File: config.mk
export PLATFORM = ihp-sg13g2
export DESIGN_NAME = celement_merge_arb_flat
export DESIGN_NICKNAME = d
export VERILOG_FILES = /design/src/rtl/celement_merge_arb_if.sv /design/src/rtl/celement_merge_arb.sv /design/src/flat_wrapper.sv
export SDC_FILE = /design/constraint.sdc
export NUM_CORES = 1
export LEC_CHECK = 0
export BUFFER_PORTS_ARGS = -buffer_cell sg13g2_buf_2
export CAP_MARGIN = 5
export CORE_MARGIN = 20
export CORE_UTILIZATION = 57
export DETAILED_ROUTE_END_ITERATION = 16
export PLACE_DENSITY_LB_ADDON = 0.2
export SLEW_MARGIN = 10
export SYNTH_ARGS = -nofsm -noshare
export SYNTH_HDL_FRONTEND = slang
export SYNTH_SLANG_ARGS = --single-unit
File: constraint.sdc
create_clock -name clk -period 2 [get_ports clk]
set_input_delay 0.2 -clock clk [delete_from_list [all_inputs] [get_ports clk]]
set_output_delay 0.2 -clock clk [all_outputs]
set_load 0.05 [all_outputs]
File: src/rtl/celement_merge_arb_if.sv
// Bundle for the clocked round-robin C-element merge: N_CH four-phase
// request/acknowledge inputs, one merged request/acknowledge output, plus status.
interface celement_merge_arb_if #(
    parameter int N_CH  = 4,
    parameter int CNT_W = 8
);
    localparam int IDW = $clog2(N_CH);

    // Four-phase handshake on each side: the requester raises send, the
    // responder raises ack, the requester drops send, the responder drops ack.
    // No new request may start on a channel until its ack has returned low.
    logic              lopen;
    logic [N_CH-1:0]   sendin;
    logic [N_CH-1:0]   ackout;
    logic              sendout;
    logic              ackin;
    logic [IDW-1:0]    grant_id;
    logic [N_CH-1:0]   cp;
    logic              aeb;
    logic [CNT_W-1:0]  cont_cnt;
    logic              proto_err;
    logic [1:0]        state_dbg;
    logic [IDW-1:0]    ptr_dbg;

    modport master (
        input  lopen, sendin, ackin,
        output ackout, sendout, grant_id, cp, aeb, cont_cnt, proto_err,
               state_dbg, ptr_dbg
    );

    modport slave (
        output lopen, sendin, ackin,
        input  ackout, sendout, grant_id, cp, aeb, cont_cnt, proto_err,
               state_dbg, ptr_dbg
    );
endinterface

File: src/rtl/celement_merge_arb.sv
// Round-robin merge of N_CH four-phase channels onto one downstream handshake,
// with grant strobe, contention strobe/counter and a sticky protocol-error flag.
module celement_merge_arb #(
    parameter int N_CH  = 4,
    parameter int IDW   = $clog2(N_CH),
    parameter int CNT_W = 8
) (
    input logic                 clk,
    input logic                 reset,
    celement_merge_arb_if.master bus
);
    localparam int SW = IDW + 1;

    typedef enum logic [1:0] {
        IDLE     = 2'd0,
        WAIT_ACK = 2'd1,
        WAIT_REL = 2'd2
    } state_t;

    state_t            state_q, state_n;
    logic [IDW-1:0]    ptr_q, ptr_n;
    logic              sendout_q, sendout_n;
    logic [N_CH-1:0]   ackout_q, ackout_n;
    logic [IDW-1:0]    grant_q, grant_n;
    logic [N_CH-1:0]   cp_q, cp_n;
    logic              aeb_q, aeb_n;
    logic [CNT_W-1:0]  cnt_q, cnt_n;
    logic              perr_q, perr_n;
    logic              ack_low_q, ack_low_n;

    logic [N_CH-1:0]   req;
    logic [IDW-1:0]    pick;
    logic              found;
    logic [SW-1:0]     s;

    always_ff @(posedge clk) begin
        if (reset) begin
            state_q   <= IDLE;
            ptr_q     <= '0;
            sendout_q <= 1'b0;
            ackout_q  <= '0;
            grant_q   <= '0;
            cp_q      <= '0;
            aeb_q     <= 1'b0;
            cnt_q     <= '0;
            perr_q    <= 1'b0;
            ack_low_q <= 1'b0;
        end else begin
            state_q   <= state_n;
            ptr_q     <= ptr_n;
            sendout_q <= sendout_n;
            ackout_q  <= ackout_n;
            grant_q   <= grant_n;
            cp_q      <= cp_n;
            aeb_q     <= aeb_n;
            cnt_q     <= cnt_n;
            perr_q    <= perr_n;
            ack_low_q <= ack_low_n;
        end
    end

    always_comb begin
        state_n   = state_q;
        ptr_n     = ptr_q;
        sendout_n = sendout_q;
        ackout_n  = ackout_q;
        grant_n   = grant_q;
        cp_n      = '0;
        aeb_n     = 1'b0;
        cnt_n     = cnt_q;
        perr_n    = perr_q;
        ack_low_n = ack_low_q;
        req       = bus.sendin & ~ackout_q;
        pick      = '0;
        found     = 1'b0;
        s         = '0;

        // First eligible channel at or above ptr, wrapping past N_CH-1.
        for (int i = 0; i < N_CH; i++) begin
            s = {1'b0, ptr_q} + SW'(i);
            if (s >= SW'(N_CH)) s = s - SW'(N_CH);
            if (!found && req[s[IDW-1:0]]) begin
                pick  = s[IDW-1:0];
                found = 1'b1;
            end
        end

        case (state_q)
            IDLE: begin
                if (bus.lopen && found) begin
                    sendout_n  = 1'b1;
                    grant_n    = pick;
                    cp_n[pick] = 1'b1;
                    state_n    = WAIT_ACK;
                    // Two or more bits set means req & (req-1) is non-zero.
                    if (|(req & (req - N_CH'(1)))) begin
                        aeb_n = 1'b1;
                        if (!(&cnt_q)) cnt_n = cnt_q + CNT_W'(1);
                    end
                end
            end
            WAIT_ACK: begin
                if (!bus.sendin[grant_q]) perr_n = 1'b1;
                if (bus.ackin) begin
                    ackout_n[grant_q] = 1'b1;
                    sendout_n         = 1'b0;
                    ack_low_n         = 1'b0;
                    state_n           = WAIT_REL;
                end
            end
            WAIT_REL: begin
                // Downstream ack may fall only once; a second rise is an error.
                if (!bus.ackin) ack_low_n = 1'b1;
                else if (ack_low_q) perr_n = 1'b1;
                if (!bus.sendin[grant_q] && !bus.ackin) begin
                    ackout_n = '0;
                    ptr_n    = (grant_q == IDW'(N_CH - 1)) ? '0 : grant_q + IDW'(1);
                    state_n  = IDLE;
                end
            end
            default: state_n = IDLE;
        endcase
    end

    assign bus.sendout   = sendout_q;
    assign bus.ackout    = ackout_q;
    assign bus.grant_id  = grant_q;
    assign bus.cp        = cp_q;
    assign bus.aeb       = aeb_q;
    assign bus.cont_cnt  = cnt_q;
    assign bus.proto_err = perr_q;
    assign bus.state_dbg = state_q;
    assign bus.ptr_dbg   = ptr_q;
endmodule
File: src/flat_wrapper.sv
// flat-port wrapper written by rule: the top's interface ports become plain ports
module celement_merge_arb_flat 
#(
    parameter int N_CH  = 4,
    parameter int IDW   = $clog2(N_CH),
    parameter int CNT_W = 8
)
  (clk, reset, bus_lopen, bus_sendin, bus_ackin, bus_ackout, bus_sendout, bus_grant_id, bus_cp, bus_aeb, bus_cont_cnt, bus_proto_err, bus_state_dbg, bus_ptr_dbg);
  celement_merge_arb_if #(.N_CH(N_CH), .CNT_W(CNT_W)) bus_i ();
  input logic clk;
  input logic reset;
  input wire logic [$bits(bus_i.lopen)-1:0] bus_lopen;
  input wire logic [$bits(bus_i.sendin)-1:0] bus_sendin;
  input wire logic [$bits(bus_i.ackin)-1:0] bus_ackin;
  output wire logic [$bits(bus_i.ackout)-1:0] bus_ackout;
  output wire logic [$bits(bus_i.sendout)-1:0] bus_sendout;
  output wire logic [$bits(bus_i.grant_id)-1:0] bus_grant_id;
  output wire logic [$bits(bus_i.cp)-1:0] bus_cp;
  output wire logic [$bits(bus_i.aeb)-1:0] bus_aeb;
  output wire logic [$bits(bus_i.cont_cnt)-1:0] bus_cont_cnt;
  output wire logic [$bits(bus_i.proto_err)-1:0] bus_proto_err;
  output wire logic [$bits(bus_i.state_dbg)-1:0] bus_state_dbg;
  output wire logic [$bits(bus_i.ptr_dbg)-1:0] bus_ptr_dbg;
  assign bus_i.lopen = bus_lopen;
  assign bus_i.sendin = bus_sendin;
  assign bus_i.ackin = bus_ackin;
  assign bus_ackout = bus_i.ackout;
  assign bus_sendout = bus_i.sendout;
  assign bus_grant_id = bus_i.grant_id;
  assign bus_cp = bus_i.cp;
  assign bus_aeb = bus_i.aeb;
  assign bus_cont_cnt = bus_i.cont_cnt;
  assign bus_proto_err = bus_i.proto_err;
  assign bus_state_dbg = bus_i.state_dbg;
  assign bus_ptr_dbg = bus_i.ptr_dbg;
  celement_merge_arb #(.N_CH(N_CH), .IDW(IDW), .CNT_W(CNT_W)) u_core (.clk(clk), .reset(reset), .bus(bus_i));
endmodule
-- Word level (Yosys, flattened, before mapping)
Index checks and enable logic that the tools add are counted.
- add/subtract/negate cells: 10
- order comparisons: 12
- equal/unequal tests: 10
- mux-type cells: 44
- bitwise operators: 7
- reduce and logical (&&, ||, !) cells: 26
- operators by type and width (kind ; count):
    2-to-1 mux 2 bit ; 12
    < comparator 2 x 3 -> 1 bit, second input constant ; 6
    2-to-1 mux 1 bit ; 18
    AND reduction 3 bit ; 4
    binary-select mux 1 bit (select 2 bit) ; 5
    >= comparator 3 bit, second input constant ; 3
    adder 8 x 1 -> 8 bit, second input constant ; 1
    bitwise AND 4 bit ; 2
    2-to-1 mux 4 bit ; 2
    inequality test 2 bit, second input constant ; 4
    one-hot mux 4 bit (2 select lines) ; 1
    AND reduction 4 bit ; 2
    AND reduction 8 bit ; 1
    subtractor 2 x 1 -> 2 bit, second input constant ; 4
    logical AND 1 bit ; 7
    adder 2 x 2 -> 3 bit, second input constant ; 2
    inequality test 2 x 1 -> 1 bit, second input constant ; 3
    one-hot mux 1 bit (2 select lines) ; 3
    one-hot mux 2 bit (3 select lines) ; 1
    logical NOT 1 bit ; 5
    demux 1 bit (select 2 bit) ; 2
    equality test 2 bit, second input constant ; 2
    >= comparator 2 x 1 -> 1 bit, second input constant ; 2
    NOT 4 bit ; 1
    12 further kinds ; 16
- flip-flop bits (word level): 26
- input port bits: 8
- output and inout port bits: 25
- logic and storage cells: 119

-- Logic depth before layout (Yosys ltp)
- word-level depth: 18
- mapped depth: 6
- mapped depth without buffers: 5

-- Least setup slack after synthesis
Ideal clock, no wire load.
- kind: flip-flop to flip-flop
- from: register u_core.cnt_q[1], in the netlist u_core.bus.cont_cnt[1]
- to: register u_core.cnt_q[6], in the netlist u_core.bus.cont_cnt[6]
- library setup time: 0.122 ns
- arrival: 1.109 ns
- data required time: 1.878 ns
- path slack: 0.769 ns
- stages on the path, launching flop included: 6
- path buffers: 0
- clock period less this slack: 1.231 ns
- cells stage by stage: dfrbpq_1 and4_1 nand4_1 nand2b_1 nor3_1 mux2_1
- longest elaborated chain between the ends: 3
- elaborated cells between the ends (all ways): 4
- those cells by class: 1 x add/sub; 1 x bitwise; 2 x reduce/logical
- RTL lines (what ; RTL line ; text):
    from (decl) ; celement_merge_arb.sv:27 ; logic [CNT_W-1:0] cnt_q, cnt_n;
    from (signal assigned) ; celement_merge_arb.sv:56 ; cnt_q <= cnt_n;
    branches (longest 3 deep; another with adder 8 x 1 -> 8 bit) ; n/a ;
Parallel ways; which one is timed is not known.
A chain may end at the register's enable or synchronous reset.

-- Worst setup path after layout
- from: register u_core.grant_q[0], in the netlist u_core.bus.grant_id[0]
- to: register u_core.ptr_q[1], in the netlist u_core.bus.ptr_dbg[1]
- longest elaborated chain between the ends: 5
- elaborated cells between the ends (all ways): 8
- those cells by class: 1 x add/sub; 1 x eq/ne; 3 x mux; 3 x reduce/logical
- RTL lines (what ; RTL line ; text):
    from (decl) ; celement_merge_arb.sv:24 ; logic [IDW-1:0] grant_q, grant_n;
    from (signal assigned) ; celement_merge_arb.sv:53 ; grant_q <= grant_n;
    binary-select mux 1 bit (select 2 bit) ; celement_merge_arb.sv:115 ; if (!bus.sendin[grant_q] && !bus.ackin) begin
    2-to-1 mux 1 bit (implied by the code) ; celement_merge_arb.sv:115 ;
    logical NOT 1 bit ; celement_merge_arb.sv:115 ;
    logical AND 1 bit ; celement_merge_arb.sv:115 ;
    AND reduction 2 bit (no line) ; n/a ;
    to (signal assigned) ; celement_merge_arb.sv:50 ; ptr_q <= ptr_n;
    to (decl) ; celement_merge_arb.sv:21 ; logic [IDW-1:0] ptr_q, ptr_n;
Parallel ways exist; a longest one is shown, timed or not. The select of a mux whose other input is x is not followed.

==> metrics.yaml <==
floorplan:
  io_pins: 33
  die-area_um2: 11400
  die_w_um: 107
  row_count: 17
  core-area_um2: 4290
  tap_cells: 0
  initial_core_util: 0.596
  die_y_um: 107
clocking:
  numClockSinks: 26
  post_cts_resized: 0
  htree_levels: 2
  hold_buffers: 0
  root_buffer: "buf_2"
  clk_latency_ps: 220
  cts_setup_buffers: 0
  path_clk_slew_ps: 80
  numCtsBuffers: 5
  cts_tree: "done"
  cts_buffer_depth: 2
global_routing:
  grt_use_total: 0.0642
  grt_pass1_wl_mm: 7.86
  gr-total-overflow: 0
  grt_pass1_vias: 1266
  antenna_found_initial: 0
  grt_max_degree: 9
synth:
  syn_area_um2: 2560
  syn_inst: 158
  yosysSeqAreaShare: 0.498
  yosys_register_bits: 26
  synth_cell_types: 32
  synthFlopType: "dfrbpq_1"
  synth_area_per_cell_um2: 16.2
  yosysWarnings: 1
job:
  drv_cap: 0
routing:
  routed_via_density: 5.68
  detail-route-antenna-nets: 0
  route.vias.total: 1260
  firstDrtPassIters: 4
  wl_mm: 4.84
  drt_iter0_markers: 110
  avgRoutedWirePerCell_um: 21.8
  drc: 0
worst_setup_path:
  end_kind: "flip-flop"
  cp.required_ps: 2110
  r2r-end: "u_core.bus.ptr_dbg[1]"
  cp_max_fo: 7
  crit-reg2reg-launch: "u_core.bus.grant_id[0]"
  critical_path_arrival_ps: 1380
  startpoint_type: "flip-flop"
  rr_worst_depth: 5
  regToRegSetupSlack_ps: 730
  critPathKind: "reg -> reg"
worst_hold_path:
  whs_path_depth: 2
  hp-start: "reset"
  hp-class: "in -> reg"
  holdPathEnd: "u_core.bus.ptr_dbg[0]"
placed_design:
  dp_slack_ps: 781
  place_hpwl_mm: 3.83
  place_congestion: 0.508
  io_buffers: 32
power_and_ir_drop:
  total_power_mw: 1.02
  ir_drop_mv: 3.54
  power_density_nw_per_um2: 330
  leakagePower_nw: 89.4
timing:
  fin_ws_ps: 728
  fin_setup_tns_ps: 0
  relSlewSlack: 0.864
  rsz0062_at_grt: "false"
  drv_fanout: 0
  fmax_mhz: 786
  fin_skew_ps: 13.8
  hold_violations: 0
  period_share: 0.636
  tightest_slew_ps: 341
  slew_violations: 0
  period_minus_slack_ps: 1270
  setup_violations: 0
layout:
  antenna_cells: 0
  fill_cells: 208
  area_growth_pct: 20.6
  drive_gt1_frac: 0.189
  layout.nets: 230
run_status:
  status: "complete, no violations"
[report_power, final]
group / internal [mW] / switching, mW
combinational: 0.0430 / 0.0808
sequential: 0.719 / 0.0115
clock: 0.0534 / 0.111
[state kept, by name (all words and copies together) (netlist names), 2 cells and up]
| register | cells |
|---|---|
| u_core.bus.cont_cnt | 8 |
| u_core.bus.grant_id | 2 |
| u_core.bus.ptr_dbg | 2 |
| u_core.bus.cp | 4 |
| u_core.bus.state_dbg | 2 |
| u_core.bus.ackout | 4 |
[how the worst max path moves through the flow]
stage	start	endpoint	slack (ps)
finish	u_core.bus.grant_id[0]	u_core.bus.ptr_dbg[1]	730
global route	u_core.bus.grant_id[0]	u_core.bus.ptr_dbg[1]	640
CTS	u_core.bus.grant_id[0]	u_core.bus.ptr_dbg[1]	740
detailed placement	u_core.bus.grant_id[0]	u_core.bus.ptr_dbg[1]	780
global placement	bus_sendin[1]	u_core.bus.cont_cnt[0]	800
floorplan	u_core.bus.cont_cnt[1]	u_core.bus.cont_cnt[6]	770
[synthesized netlist by cell type (2+ instances only)]
cell | instances | area, um2
and3_1 | 2 | 25.4
nand3_1 | 8 | 72.6
nand2_1 | 5 | 36.3
a21oi_1 | 12 | 109
dfrbpq_1 | 26 | 1270
nor2_1 | 22 | 160
or3_1 | 3 | 38.1
mux2_1 | 7 | 127
and2_1 | 2 | 18.1
nand3b_1 | 3 | 38.1
nand2b_1 | 8 | 72.6
a22oi_1 | 3 | 32.5
nand4_1 | 2 | 21.8
and4_1 | 2 | 29.0
o21ai_1 | 5 | 45.4
inv_1 | 10 | 54.4
nor2b_1 | 11 | 99.8
or2_1 | 3 | 27.2
buf_1 | 2 | 14.5
nor3_1 | 10 | 90.7
[routing by layer]
metal,GRT usage,routed length [um],up-vias
Metal5,0,0,-
Metal1,-,-,669
Metal3,0.0885,1910,54
Metal4,0.00175,256,0
Metal2,0.179,2670,537
[kinds of logic (layout without fill, tap and decap cells)]
group,Yosys count,after routing,share of synthesized area
DFF,26,26,0.498
buffers and inverters,13,52,0.0305
AOI/OAI and AO/OA,24,24,0.0951
xor gates and xnor gates,1,1,0.00568
other,1,26,0.00284
and+or+nand+nor,85,85,0.303
muxes,8,8,0.0646
[through the flow]
| step | hold WS, ps | instance area (um2) | cells | utilization |
|---|---|---|---|---|
| CTS | 109 | 3080 | 222 | 0.719 |
| finish | 110 | 3080 | 222 | 0.719 |
| global route | 105 | 3080 | 222 | 0.719 |
| global placement | 292 | 3030 | 215 | 0.706 |
| detailed placement | 297 | 3030 | 215 | 0.706 |
| floorplan | 289 | 2740 | 183 | - |
[cell type report]
cell class | instances | area, um2 | area share
clock inverters | 2 | 10.9 | 0.00353
tie cells | 26 | 189 | 0.0612
flip-flops and latches | 26 | 1270 | 0.413
inverters | 10 | 54.4 | 0.0177
clock buffers | 5 | 45.4 | 0.0147
multi-input cells | 118 | 1200 | 0.388
repair buffers | 35 | 312 | 0.101
[cell usage in the layout, fill, tap and decap left out, drive strengths merged]
cell type  instances
buf               40
dfrbpq            26
tiehi             26
nor2              22
a21oi             13
inv               12
nor2b             12
nor3              10
nand2b             8
nand3              8
mux2               7
nand2              6
o21ai              5
or2                4
nand3b             3
a22oi              3
or3                3
and4               2
nand4              2
and2               2
and3               2
a21o               2
nor4               1
mux4               1
a221oi             1
xnor2              1
[worst max-delay path: stages (launching register included)]
cell and delay (ps):
dfrbpq_1 300, mux4_1 310, nor3_1 300, nand2_1 130, o21ai_1 80, nor2_1 50
No activity file was read; power rests on OpenSTA's default activity.
